<file path="src/rtl/mult_div_sequencer_pkg.sv">
// rtl/mult_div_sequencer_pkg.sv - shared encodings for the multiply/divide sequencer
// Lets the control unit drive op symbolically and keeps state encoding in one place.
package mult_div_sequencer_pkg;

   localparam int DEF_WIDTH = 32;
   localparam int DEF_CNT_W = 6;

   typedef enum logic {
      OP_MULT = 1'b0,
      OP_DIV  = 1'b1
   } op_t;

   typedef enum logic [1:0] {
      ST_IDLE     = 2'd0,
      ST_MULT_RUN = 2'd1,
      ST_DIV_RUN  = 2'd2,
      ST_FINISH   = 2'd3
   } state_t;

endpackage

</file>
<file path="src/rtl/mult_div_sequencer_div_step.sv">
// rtl/mult_div_sequencer_div_step.sv - one combinational restoring-divide iteration
// Operates on magnitudes; the sequencer applies signs after the last step.
module mult_div_sequencer_div_step
   import mult_div_sequencer_pkg::*;
#(
   parameter int WIDTH = DEF_WIDTH
) (
   input  logic [WIDTH-1:0] i_rem,
   input  logic [WIDTH-1:0] i_quo,
   input  logic [WIDTH-1:0] i_dvsr,
   output logic [WIDTH-1:0] o_rem,
   output logic [WIDTH-1:0] o_quo
);

   logic [WIDTH:0] w_shift;
   logic [WIDTH:0] w_diff;

   // One extra bit so a shifted remainder up to 2*divisor-1 never overflows.
   assign w_shift = {i_rem, i_quo[WIDTH-1]};
   assign w_diff  = w_shift - {1'b0, i_dvsr};

   assign o_rem = w_diff[WIDTH] ? w_shift[WIDTH-1:0] : w_diff[WIDTH-1:0];
   assign o_quo = {i_quo[WIDTH-2:0], ~w_diff[WIDTH]};

endmodule

</file>
<file path="src/rtl/mult_div_sequencer.sv">
// rtl/mult_div_sequencer.sv - iterative signed MULT/DIV unit writing the HI/LO pair
// Radix-2 Booth multiply and restoring divide, one bit per clock.
module mult_div_sequencer
   import mult_div_sequencer_pkg::*;
#(
   parameter int WIDTH = DEF_WIDTH,
   parameter int CNT_W = DEF_CNT_W
) (
   input  logic             i_clk,
   input  logic             i_reset,
   input  logic             i_start,
   input  logic             i_op,
   input  logic [WIDTH-1:0] i_a,
   input  logic [WIDTH-1:0] i_b,
   output logic             o_busy,
   output logic             o_done,
   output logic             o_div_zero,
   output logic [WIDTH-1:0] o_hi,
   output logic [WIDTH-1:0] o_lo
);

   localparam int               PW      = 2 * WIDTH + 2;
   localparam logic [CNT_W-1:0] CNT_FIX = CNT_W'(WIDTH);
   localparam logic [WIDTH-1:0] ONE     = WIDTH'(1);

   state_t           r_state;
   logic [CNT_W-1:0] r_cnt;
   logic [PW-1:0]    r_prod;
   logic [WIDTH:0]   r_mcand;
   logic [WIDTH-1:0] r_rem;
   logic [WIDTH-1:0] r_quo;
   logic [WIDTH-1:0] r_dvsr;
   logic             r_sign_q;
   logic             r_sign_r;

   logic [WIDTH:0]   w_acc;
   logic [PW-1:0]    w_prod_next;
   logic [WIDTH-1:0] w_rem_next;
   logic [WIDTH-1:0] w_quo_next;
   logic [WIDTH-1:0] w_abs_a;
   logic [WIDTH-1:0] w_abs_b;
   logic [WIDTH-1:0] w_quo_fix;
   logic [WIDTH-1:0] w_rem_fix;

   // Accumulator is WIDTH+1 bits so subtracting MIN_INT cannot overflow.
   always_comb begin
      w_acc = r_prod[PW-1:WIDTH+1];
      case (r_prod[1:0])
         2'b01:   w_acc = r_prod[PW-1:WIDTH+1] + r_mcand;
         2'b10:   w_acc = r_prod[PW-1:WIDTH+1] - r_mcand;
         default: w_acc = r_prod[PW-1:WIDTH+1];
      endcase
      w_prod_next = {w_acc[WIDTH], w_acc, r_prod[WIDTH:1]};
   end

   assign w_abs_a   = i_a[WIDTH-1] ? (~i_a + ONE) : i_a;
   assign w_abs_b   = i_b[WIDTH-1] ? (~i_b + ONE) : i_b;
   assign w_quo_fix = r_sign_q ? (~r_quo + ONE) : r_quo;
   assign w_rem_fix = r_sign_r ? (~r_rem + ONE) : r_rem;

   mult_div_sequencer_div_step #(
      .WIDTH (WIDTH)
   ) u_div_step (
      .i_rem  (r_rem),
      .i_quo  (r_quo),
      .i_dvsr (r_dvsr),
      .o_rem  (w_rem_next),
      .o_quo  (w_quo_next)
   );

   always_ff @(posedge i_clk) begin
      if (i_reset) begin
         r_state    <= ST_IDLE;
         r_cnt      <= '0;
         r_prod     <= '0;
         r_mcand    <= '0;
         r_rem      <= '0;
         r_quo      <= '0;
         r_dvsr     <= '0;
         r_sign_q   <= 1'b0;
         r_sign_r   <= 1'b0;
         o_busy     <= 1'b0;
         o_done     <= 1'b0;
         o_div_zero <= 1'b0;
         o_hi       <= '0;
         o_lo       <= '0;
      end else begin
         case (r_state)
            ST_IDLE: begin
               if (i_start) begin
                  r_cnt <= '0;
                  if (op_t'(i_op) == OP_MULT) begin
                     r_mcand <= {i_a[WIDTH-1], i_a};
                     r_prod  <= {{(WIDTH + 1){1'b0}}, i_b, 1'b0};
                     r_state <= ST_MULT_RUN;
                     o_busy  <= 1'b1;
                  end else if (i_b == '0) begin
                     r_state    <= ST_FINISH;
                     o_done     <= 1'b1;
                     o_div_zero <= 1'b1;
                  end else begin
                     r_rem    <= '0;
                     r_quo    <= w_abs_a;
                     r_dvsr   <= w_abs_b;
                     r_sign_q <= i_a[WIDTH-1] ^ i_b[WIDTH-1];
                     r_sign_r <= i_a[WIDTH-1];
                     r_state  <= ST_DIV_RUN;
                     o_busy   <= 1'b1;
                  end
               end
            end

            // Steps run while r_cnt counts 0..WIDTH-1; the edge after the
            // terminal step commits the result and enters FINISH.
            ST_MULT_RUN: begin
               if (r_cnt == CNT_FIX) begin
                  o_hi    <= r_prod[2*WIDTH:WIDTH+1];
                  o_lo    <= r_prod[WIDTH:1];
                  o_busy  <= 1'b0;
                  o_done  <= 1'b1;
                  r_state <= ST_FINISH;
               end else begin
                  r_prod <= w_prod_next;
                  r_cnt  <= r_cnt + 1'b1;
               end
            end

            ST_DIV_RUN: begin
               if (r_cnt == CNT_FIX) begin
                  o_hi    <= w_rem_fix;
                  o_lo    <= w_quo_fix;
                  o_busy  <= 1'b0;
                  o_done  <= 1'b1;
                  r_state <= ST_FINISH;
               end else begin
                  r_rem <= w_rem_next;
                  r_quo <= w_quo_next;
                  r_cnt <= r_cnt + 1'b1;
               end
            end

            ST_FINISH: begin
               o_done     <= 1'b0;
               o_div_zero <= 1'b0;
               r_cnt      <= '0;
               r_state    <= ST_IDLE;
            end

            default: r_state <= ST_IDLE;
         endcase
      end
   end

endmodule

</file>
<file path="config.mk">
export PLATFORM = ihp-sg13g2
export DESIGN_NAME = mult_div_sequencer
export DESIGN_NICKNAME = d
export VERILOG_FILES = /design/src/rtl/mult_div_sequencer_pkg.sv /design/src/rtl/mult_div_sequencer_div_step.sv /design/src/rtl/mult_div_sequencer.sv
export SDC_FILE = /design/constraint.sdc
export NUM_CORES = 1
export LEC_CHECK = 0
export ABC_AREA = 1
export ABC_CLOCK_PERIOD_IN_PS = 7400
export BUFFER_PORTS_ARGS = -buffer_cell sg13g2_buf_2
export CAP_MARGIN = 10
export CORE_UTILIZATION = 60
export CTS_BUF_LIST = sg13g2_buf_4 sg13g2_buf_8 sg13g2_buf_16
export CTS_CLUSTER_SIZE = 8
export DETAILED_ROUTE_END_ITERATION = 8
export HOLD_SLACK_MARGIN = 0.06
export PLACE_DENSITY = 0.84
export SYNTH_ARGS = -nofsm -noshare
export SYNTH_HDL_FRONTEND = slang
export SYNTH_SLANG_ARGS = --single-unit
</file>
<file path="constraint.sdc">
create_clock -name i_clk -period 7.4 [get_ports i_clk]
set_clock_uncertainty 0.1 [all_clocks]
set_input_delay 0.74 -clock i_clk [delete_from_list [all_inputs] [get_ports i_clk]]
set_output_delay 0.74 -clock i_clk [all_outputs]
set_load 0.01 [all_outputs]
</file>
<file path="ihp-sg13g2_excerpts/config.mk">
# Some lines of ihp-sg13g2/config.mk
# The design's config.mk overrides what is set with ?=.
export DONT_USE_CELLS += \
sg13g2_lgcp_1 \
sg13g2_sighold \
sg13g2_slgcp_1 \
sg13g2_dfrbp_2
export MIN_ROUTING_LAYER    ?= Metal2
export MAX_ROUTING_LAYER    ?= Metal5
</file>
<file path="ihp-sg13g2_excerpts/tech.lef">
# Some lines of ihp-sg13g2/lef/sg13g2_tech.lef
LAYER Metal1
  TYPE ROUTING ;
  DIRECTION HORIZONTAL ;
  PITCH 0.42 ;
  WIDTH 0.16 ;
END Metal1
LAYER Metal2
  TYPE ROUTING ;
  DIRECTION VERTICAL ;
  PITCH 0.48 ;
  WIDTH 0.20 ;
END Metal2
LAYER Metal3
  TYPE ROUTING ;
  DIRECTION HORIZONTAL ;
  PITCH 0.42 ;
  WIDTH 0.20 ;
END Metal3
LAYER Metal4
  TYPE ROUTING ;
  DIRECTION VERTICAL ;
  PITCH 0.48 ;
  WIDTH 0.20 ;
END Metal4
LAYER Metal5
  TYPE ROUTING ;
  DIRECTION HORIZONTAL ;
  PITCH 0.42 ;
  WIDTH 0.20 ;
END Metal5
# Some lines of ihp-sg13g2/lef/sg13g2_stdcell.lef
SITE CoreSite
  CLASS CORE ;
  SIZE 0.48 BY 3.78 ;
END CoreSite
</file>
<file path="ihp-sg13g2_excerpts/setRC.tcl">
# Some lines of ihp-sg13g2/setRC.tcl
# kohm/um and pF/um, for estimates until the routed wires are extracted.
set_layer_rc -layer Metal2 -resistance 2.53519E-03 -capacitance 1.69121E-04
set_layer_rc -layer Metal3 -resistance 1.54329E-03 -capacitance 1.82832E-04
set_layer_rc -layer Metal4 -resistance 6.31424E-04 -capacitance 1.66454E-04
set_layer_rc -layer Metal5 -resistance 6.84051E-04 -capacitance 8.57431E-05
set_wire_rc -signal -resistance 2.07259E-03 -capacitance 1.73072E-04
set_wire_rc -clock -resistance 2.48603E-03 -capacitance 1.44812E-04
</file>
<file path="ihp-sg13g2_excerpts/cells.lib">
/* An excerpt, not the whole library; the values are those that the flow read. It holds, for a
   selection of cell families, the type with the most total area after synthesis. Some cells of the
   worst setup path after layout are included. Some of that path's arcs have their delay table, in
   full. Everything else is left out. */
/* ihp-sg13g2/lib/sg13g2_stdcell_typ_1p20V_25C.lib */
library (sg13g2_stdcell_typ_1p20V_25C) {
  delay_model : table_lookup;
  capacitive_load_unit (1,pf);
  leakage_power_unit : "1pW";
  time_unit : "1ns";
  voltage_unit : "1V";
  nom_temperature : 25;
  nom_voltage : 1.2;
  operating_conditions (sg13g2_stdcell_typ_1p20V_25C) {
    process : 1;
    temperature : 25;
    voltage : 1.2;
  }
  lu_table_template (TIMING_DELAY_7x7ds1) {
    variable_1 : input_net_transition;
    variable_2 : total_output_net_capacitance;
  }
  cell (sg13g2_a21oi_1) {
    area : 9.072;
    cell_leakage_power : 114.477;
    pin (Y) {
      direction : "output";
      function : "!((A1*A2)+B1)";
    }
    pin (A1) {
      direction : "input";
      capacitance : 0.00301392;
    }
    pin (A2) {
      direction : "input";
      capacitance : 0.00304949;
    }
    pin (B1) {
      direction : "input";
      capacitance : 0.00287829;
    }
  }
  cell (sg13g2_dfrbpq_1) {
    area : 48.9888;
    cell_leakage_power : 510.516;
    pin (Q) {
      direction : "output";
      function : "IQ";
    }
    pin (CLK) {
      direction : "input";
      capacitance : 0.00276968;
    }
    pin (D) {
      direction : "input";
      capacitance : 0.00141962;
    }
    pin (RESET_B) {
      direction : "input";
      capacitance : 0.00508666;
    }
    ff (IQ,IQN) {
      clear : "RESET_B'";
      clocked_on : "CLK";
      next_state : "D";
    }
  }
  cell (sg13g2_inv_2) {
    area : 7.2576;
    pin (Y) {
      direction : "output";
      function : "!(A)";
      timing () {
        related_pin : "A";
        timing_sense : negative_unate;
        timing_type : combinational;
        cell_rise (TIMING_DELAY_7x7ds1) {
          index_1 ("0.0186, 0.0966, 0.174, 0.3294, 0.6408, 1.263, 2.5074");
          index_2 ("0.001, 0.0468, 0.078, 0.1296, 0.216, 0.36, 0.6");
          values ( \
            "0.0178818, 0.0843021, 0.127549, 0.198992, 0.318416, 0.517816, 0.849262", \
            "0.0336635, 0.126716, 0.171697, 0.243441, 0.362913, 0.562381, 0.893961", \
            "0.0413265, 0.160105, 0.210484, 0.285225, 0.40538, 0.604393, 0.936297", \
            "0.0504743, 0.212087, 0.275556, 0.362528, 0.490817, 0.692684, 1.02415", \
            "0.0607632, 0.287058, 0.372857, 0.486796, 0.641531, 0.862875, 1.20346", \
            "0.0707555, 0.383972, 0.507, 0.661913, 0.86813, 1.14253, 1.5285", \
            "0.0768273, 0.504002, 0.678295, 0.903117, 1.18919, 1.56176, 2.05379" \
          );
        }
      }
    }
    pin (A) {
      direction : "input";
      capacitance : 0.00567488;
    }
  }
  cell (sg13g2_nand3_1) {
    area : 9.072;
    pin (Y) {
      direction : "output";
      function : "!(A*B*C)";
      timing () {
        related_pin : "A";
        timing_sense : negative_unate;
        timing_type : combinational;
        cell_fall (TIMING_DELAY_7x7ds1) {
          index_1 ("0.0186, 0.0966, 0.174, 0.3294, 0.6408, 1.263, 2.5074");
          index_2 ("0.001, 0.0234, 0.039, 0.0648, 0.108, 0.18, 0.3");
          values ( \
            "0.0439296, 0.180243, 0.273306, 0.426913, 0.684112, 1.11264, 1.82685", \
            "0.0694206, 0.217081, 0.310674, 0.464647, 0.722055, 1.15111, 1.86538", \
            "0.0856332, 0.252329, 0.347774, 0.502035, 0.759518, 1.18809, 1.90242", \
            "0.108146, 0.311207, 0.416124, 0.575859, 0.834069, 1.2623, 1.97746", \
            "0.140848, 0.401689, 0.527262, 0.708536, 0.98259, 1.41476, 2.12781", \
            "0.187646, 0.531913, 0.692326, 0.915855, 1.23504, 1.70455, 2.43509", \
            "0.254861, 0.712685, 0.926169, 1.21319, 1.61689, 2.17871, 2.99382" \
          );
        }
      }
    }
    pin (A) {
      direction : "input";
      capacitance : 0.00287977;
    }
    pin (B) {
      direction : "input";
      capacitance : 0.00300949;
    }
    pin (C) {
      direction : "input";
      capacitance : 0.00297917;
    }
  }
  cell (sg13g2_o21ai_1) {
    area : 9.072;
    cell_leakage_power : 126.64;
    pin (Y) {
      direction : "output";
      function : "!((A1+A2)*B1)";
    }
    pin (A1) {
      direction : "input";
      capacitance : 0.00337155;
    }
    pin (A2) {
      direction : "input";
      capacitance : 0.0033406;
    }
    pin (B1) {
      direction : "input";
      capacitance : 0.00320963;
    }
  }
}
</file>
# --- Word level (Yosys, flattened, before mapping) ---
# Cells that the tools add are included.
word_totals:
  output_inout_bits: 67
  inputBits: 68
  register_bits: 271
  word_cells: 111
classes:
  n_eq_ne: 18
  add_sub_neg: 8
  n_mux: 45
  n_reduce_logical: 18
  bitwise: 8
ops:
  columns: ["operator", "n"]
  rows:
  - ["$mux W32", 17]
  - ["$pmux W32 S2", 4]
  - ["$mux W66", 3]
  - ["$pmux W66 S2", 1]
  - ["$add A32 B1 Y32 const B", 4]
  - ["$not A32 Y32", 4]
  - ["$pmux W33 S2", 1]
  - ["$add A33 B33 Y33", 1]
  - ["$sub A33 B32 Y33", 1]
  - ["$sub A33 B33 Y33", 1]
  - ["$logic_not A32 Y1", 1]
  - ["$ne A2 B2 Y1 const B", 10]
  - ["$reduce_and A4 Y1", 5]
  - ["$pmux W6 S3", 1]
  - ["$mux W6", 2]
  - ["$reduce_bool A2 Y1", 5]
  - ["$mux W1", 9]
  - ["$add A6 B1 Y6 const B", 1]
  - ["$eq A2 B2 Y1 const B", 3]
  - ["$eq A6 B6 Y1 const B", 1]
  - ["$mux W2", 3]
  - ["$pmux W2 S3", 1]
  - ["$reduce_and A3 Y1", 2]
  - ["$reduce_and A5 Y1", 1]
  - ["10 further kinds", 15]

# --- Logic depth before layout (Yosys ltp) ---
logic_depth:
  depth_word: 7
  depth_mapped: 42
  depth_no_buf: 40

# --- By module ---
# Synthesis repeated with hierarchy kept, for this count alone.
hier_totals:
  hier_cells: 2642
  area_unflattened_um2: 35102.1
modules_own_cells:
  columns: ["mod", "area_each_um2", "cells_each", "n_inst", "seq_area_each_um2"]
  rows:
  - ["mult_div_sequencer", 31501.2, 2254, 1, 13227.0]
  - ["mult_div_sequencer_div_step", 3600.9, 388, 1, 0.0]

# --- Worst setup path before layout ---
# OpenSTA, ideal clock, no wires.
synth_timing:
  kind: "input to register"
  startpoint: "input i_b[1]"
  endpoint: "register r_rem[5]"
  slack_ns: 3.826
  required_time_ns: 7.174
  setup_time_ns: 0.126
  cell_stages: 37
  arrival_ns: 3.348
  n_path_buf: 2
  cell_sequence: "inv_2 nand3_1 nand2b_2 nor3_2 nand3_1 nand2b_2 nor2_2 inv_1 nor3_2 nand2_2 nor2_2 inv_2 nor2_2 inv_1 nor3_2 nand2_2 nor2_2 inv_1 nor2_2 inv_2 nor3_2 nand3_1 nand2b_2 nor3_2 inv_1 nor3_2 inv_2 nor2_2 nand3_1 nand2b_1 nand2_2 nor2b_2 buf_16 inv_16 buf_8 nand2_1 a21oi_1"
synth_lines:
  columns: ["element", "line", "source"]
  rows:
  - ["from (decl)", "mult_div_sequencer.sv:14", "input logic [WIDTH-1:0] i_b,"]
  - ["to (signal assigned)", "mult_div_sequencer.sv:136", "r_rem <= w_rem_next;"]
  - ["to (decl)", "mult_div_sequencer.sv:30", "logic [WIDTH-1:0] r_rem;"]

# --- The excerpt's cells in the synthesized netlist ---
synth_cells_by_type:
  columns: ["lib_cell", "n", "area_um2"]
  rows:
  - ["dfrbpq_1", 270, 13227.0]
  - ["a21oi_1", 487, 4418.1]
  - ["o21ai_1", 268, 2431.3]
  - ["nand3_1", 101, 916.3]
  - ["inv_2", 40, 290.3]
  - ["other types (32)", 1446, 13328.1]
  - ["all cells", 2612, 34611.0]

# --- Worst setup path after layout, arc by arc ---
# Extracted parasitics: loads include the wires, and delays are computed at the effective capacitance, not at the whole load.
layout_path_start:
  kind: "input to register"
  port_arrival_ns: 0.7400
layout_arcs:
  columns: ["lib_cell", "arc", "edge_in_out", "input_wire_delay_ns", "input_transition_ns", "fanout", "load_cap_pF", "cell_delay_ns", "out_arrival_ns"]
  rows:
  - ["buf_2", "A to X", "fall to fall", 0.0000, 0.0001, 3, 0.0149, 0.0709, 0.8110]
  - ["inv_2", "A to Y", "fall to rise", 0.0002, 0.0343, 3, 0.0212, 0.0524, 0.8636]
  - ["nand3_1", "A to Y", "rise to fall", 0.0002, 0.0512, 2, 0.0081, 0.0990, 0.9628]
  - ["nand2b_2", "A_N to Y", "fall to fall", 0.0001, 0.0910, 3, 0.0174, 0.1568, 1.1196]
  - ["nor3_2", "C to Y", "fall to rise", 0.0002, 0.0694, 3, 0.0120, 0.1119, 1.2318]
  - ["nand3_1", "A to Y", "rise to fall", 0.0001, 0.1124, 2, 0.0067, 0.1112, 1.3431]
  - ["nand2b_2", "A_N to Y", "fall to fall", 0.0001, 0.0897, 2, 0.0097, 0.1389, 1.4820]
  - ["nor2_2", "B to Y", "fall to rise", 0.0001, 0.0449, 3, 0.0122, 0.0743, 1.5564]
  - ["inv_1", "A to Y", "rise to fall", 0.0002, 0.0693, 1, 0.0062, 0.0486, 1.6052]
  - ["nor3_2", "C to Y", "fall to rise", 0.0000, 0.0336, 2, 0.0109, 0.0958, 1.7010]
  - ["nand2_2", "A to Y", "rise to fall", 0.0001, 0.1018, 2, 0.0109, 0.0760, 1.7771]
  - ["nor2_2", "B to Y", "fall to rise", 0.0001, 0.0562, 2, 0.0122, 0.0783, 1.8555]
  - ["[15 not listed]", null, null, null, null, null, null, null, null]
  - ["inv_2", "A to Y", "rise to fall", 0.0001, 0.1069, 1, 0.0065, 0.0458, 3.1061]
  - ["nor2_2", "B to Y", "fall to rise", 0.0001, 0.0303, 3, 0.0125, 0.0701, 3.1763]
  - ["nand3_1", "A to Y", "rise to fall", 0.0001, 0.0690, 3, 0.0176, 0.1670, 3.3433]
  - ["nand2b_1", "A_N to Y", "fall to fall", 0.0001, 0.1791, 2, 0.0121, 0.1638, 3.5072]
  - ["nand2_2", "A to Y", "fall to rise", 0.0002, 0.0854, 2, 0.0121, 0.0573, 3.5647]
  - ["nor2b_2", "A to Y", "rise to fall", 0.0001, 0.0452, 8, 0.0877, 0.1386, 3.7034]
  - ["buf_1", "A to X", "fall to fall", 0.0028, 0.1497, 8, 0.0356, 0.1839, 3.8902]
  - ["buf_1", "A to X", "fall to fall", 0.0005, 0.1164, 7, 0.0297, 0.1616, 4.0522]
  - ["buf_1", "A to X", "fall to fall", 0.0004, 0.0984, 6, 0.0250, 0.1460, 4.1987]
  - ["buf_1", "A to X", "fall to fall", 0.0003, 0.0840, 8, 0.0337, 0.1592, 4.3583]
  - ["o21ai_1", "A2 to Y", "fall to rise", 0.0003, 0.1101, 1, 0.0052, 0.1230, 4.4815]
  - ["a21oi_1", "B1 to Y", "rise to fall", 0.0000, 0.0973, 1, 0.0049, 0.0574, 4.5390]
layout_capture:
  arrival_ns: 4.5391
  required_time_ns: 7.4842
  slack_ns: 2.9452

==> impl_metrics.env <==
export IMPL_synth_ff_latch_count=270
export IMPL_cellLeakagePower_uw=1.349
export IMPL_finalNetCount=3124
export IMPL_power_switching_share=0.3235
export IMPL_slew_violations=0
export IMPL_most_common_cell_after_layout_fill_and_taps_aside="sg13g2_a21oi_1"
export IMPL_grt_pass1_wl_um=118300
export IMPL_initial_core_util=0.6068
export IMPL_synth_seq_area_share=0.3822
export IMPL_clock_root_buffer="sg13g2_buf_8"
export IMPL_finalHoldViolations=0
export IMPL_commonest_cells_after_routing_fill_and_taps_aside="sg13g2_a21oi_1, sg13g2_nand2_1, sg13g2_dfrbpq_1, sg13g2_tiehi, sg13g2_o21ai_1"
export IMPL_n_antenna_cell=0
export IMPL_drtPass1Iterations=5
export IMPL_global_route_overflow_total=0
export IMPL_fanout_violations=0
export IMPL_row_count=63
export IMPL_htree_levels=3
export IMPL_timing_slew_headroom=0.8493
export IMPL_die_width_um=275.2
export IMPL_worstSkewPairLatency_ns=0.32
export IMPL_cts_hold_fix_buffers=0
export IMPL_maxCapViolCount=0
export IMPL_placement_io_buffers=134
export IMPL_placeableCoreArea_mm2=0.05704
export IMPL_dr_first_iter_drc_count=1453
export IMPL_number_of_buffers_added_for_setup_after_cts=0
export IMPL_rr_endpoint="r_rem[21]"
export IMPL_first_global_vias=17490
export IMPL_fillCellCount=2842
export IMPL_timing_critical_path_slowest_stage_cell="sg13g2_buf_1"
export IMPL_finalInstanceArea_mm2=0.03890
export IMPL_drt_wl_total_um=76630
export IMPL_synthesis_area_per_instance_um2=13.25
export IMPL_clock_sinks=270
export IMPL_holdPathStages=1
export IMPL_route_detailed_wl_per_inst_um=25.03
export IMPL_clk_pin_slew_ns=0.03
export IMPL_share_comb_of_total_power=0.328
export IMPL_final_util=0.6819
export IMPL_global_route_usage_total=0.1298
export IMPL_worstReg2RegStart="r_rem[0]"
export IMPL_io_pin_count=135
export IMPL_placedInstanceArea_mm2=0.03686
export IMPL_main_combinational_cell_family_by_area_after_synthesis="compound AO/OA/AOI/OAI gates"
export IMPL_synthDistinctLibCells=37
export IMPL_hold_path_startpoint="r_cnt[5]"
export IMPL_critPathKind="input pin to flop"
export IMPL_crit_required_ns=7.48
export IMPL_path_max_fanout=8
export IMPL_reg2reg_depth=41
export IMPL_setup_crit_end_kind="flop"
export IMPL_die_h_um=275.2
export IMPL_final_hold_worst_slack_ns=0.1802
export IMPL_unrepaired_setup_endpoints_after_global_routing="false"
export IMPL_xor_and_xnor_fraction_of_the_mapped_netlist_area=0.05494
export IMPL_synth_compound_gate_area_share=0.2245
export IMPL_via_count=18840
export IMPL_postCtsResizedCells=0
export IMPL_die_area_mm2=0.07572
export IMPL_grt_start_max_net_pins=9
export IMPL_setup_worst_path_start_class="input pin"
export IMPL_netlist_area_before_placement_mm2=0.03461
export IMPL_detailed_placement_hpwl_um=63070
export IMPL_p_switching_uw=1854
export IMPL_largest_buffer_count_on_any_clock_path=3
export IMPL_worstHoldEndpoint="r_cnt[5]"
export IMPL_tritoncts="built"
export IMPL_synthToLayoutAreaGrowth_pct=12.38
export IMPL_vias_per_cell=6.153
export IMPL_pwr_share_clk=0.232
export IMPL_setup_tns_final_ns=0
export IMPL_vdd_ir_drop_worst_mv=3.209
export IMPL_tapCellCount=0
export IMPL_post_route_drc_count=0
export IMPL_ys_warnings_count=1
export IMPL_finalCriticalPeriod_ns=4.455
export IMPL_report_final_setup_viol=0
export IMPL_total_power_divided_by_cell_area_mw_per_mm2=147.3
export IMPL_internal_power_uw=3876
export IMPL_timing_fmax_mhz=224.5
export IMPL_min_delay_path_class="flop to flop"
export IMPL_number_of_cts_inserted_buffers=43
export IMPL_synth_simple_gate_area_share=0.2228
export IMPL_drt_antenna_violating_nets=0
export IMPL_timing_worst_slew_pin_value_ns=0.3780
export IMPL_synthMuxAreaShare=0
export IMPL_final_period_utilization=0.6020
export IMPL_layout_drive_gt1_share=0.1153
export IMPL_status="finished, final reports clean"
export IMPL_antenna_found_initial=0
export IMPL_critical_path_max_stage_delay_ns=0.18
export IMPL_finalWeightedCongestion=0.5424
export IMPL_setup_reg_to_reg_worst_slack_ns=3.41
export IMPL_synthCells=2612
export IMPL_worst_endpoint_arrival_ns=4.54
export IMPL_power_sequential_fraction=0.440
## worst max-delay path, delay by kind of cell
kind / cells / cell delay [ns]
AOI/OAI and AO/OA: 2 / 0.18
buffers and inverters: 13 / 1.12
and+or+nand+nor: 24 / 2.51
## synth_stat cells (all sizes together)
| library cell | n | area, µm² |
|---|---|---|
| a21oi | 494 | 4520 |
| nand2 | 352 | 2754 |
| inv | 286 | 1693 |
| dfrbpq | 270 | 13230 |
| o21ai | 268 | 2431 |
| nor2 | 248 | 1931 |
| buf | 194 | 2288 |
| xnor2 | 118 | 1713 |
| nand3 | 101 | 916.3 |
| nor2b | 61 | 564.3 |
| nor3 | 52 | 580.6 |
| nand2b | 50 | 491.7 |
| a221oi | 30 | 435.5 |
| nand3b | 20 | 254.0 |
| a21o | 19 | 241.3 |
| a22oi | 13 | 141.0 |
| xor2 | 13 | 188.7 |
| and2 | 11 | 99.79 |
| and3 | 6 | 76.20 |
| nand4 | 2 | 21.77 |
| nor4 | 2 | 21.77 |
| dlygate4sd2 | 1 | 14.52 |
| tiehi | 1 | 7.258 |
## worst max-delay path by stage
stage / start / depth (start not counted) / end / slack [ns]
floorplan: i_b[1] / 37 / r_rem[5] / 3.83
global placement: i_b[0] / 39 / r_quo[19] / 3.02
detailed placement: i_b[0] / 39 / r_quo[18] / 2.78
CTS: i_b[0] / 39 / r_quo[18] / 3.11
global route: i_b[0] / 39 / r_quo[20] / 2.64
finish: i_b[0] / 39 / r_quo[18] / 2.95
## layout make-up
class | instances | area (µm²) | share of cell area
inverter | 286 | 1693 | 0.04352
tie | 270 | 1960 | 0.05038
sequential | 270 | 13230 | 0.3401
clock buffer | 49 | 2027 | 0.05210
timing repair buffer | 325 | 2602 | 0.06689
multi-input combinational | 1860 | 17380 | 0.4469
clock inverter | 1 | 7.258 | 0.0001866
## metal layers
metal | wire length (µm) | global-route usage
Metal5 | 19 | 0
Metal4 | 6227 | 0.01069
Metal3 | 31110 | 0.1851
Metal2 | 39270 | 0.3410
## per-stage QoR
stage	total power [µW]	setup WS, ns	cells
global placement	4263	3.022	3011
global route	6008	2.644	3061
finish	5731	2.945	3061
CTS	5689	3.112	3061
detailed placement	4358	2.777	3011
floorplan	3999	3.826	2881
## kinds of logic after synthesis
logic type      after synthesis
simple gates                905
flops                       270
compound gates              824
xor+xnor                    131
other cells                   1
buf+inv                     481
## state kept, by name, summed over array words and instances, names as in the netlist
register    flops
o_busy          1
o_div_zero      1
o_done          1
o_hi           32
o_lo           32
r_cnt           6
r_dvsr         32
r_mcand        32
r_prod         65
r_quo          32
r_rem          32
r_sign_q        1
r_sign_r        1
r_state         2
## power by group through the flow
stage	clock network, µW	registers [µW]	logic (µW)
floorplan	0	2450	1550
global placement	0	2520	1740
detailed placement	0	2530	1820
CTS	1330	2520	1840
global route	1390	2540	2080
finish	1330	2520	1880
Power figures use the tool's default switching activity.
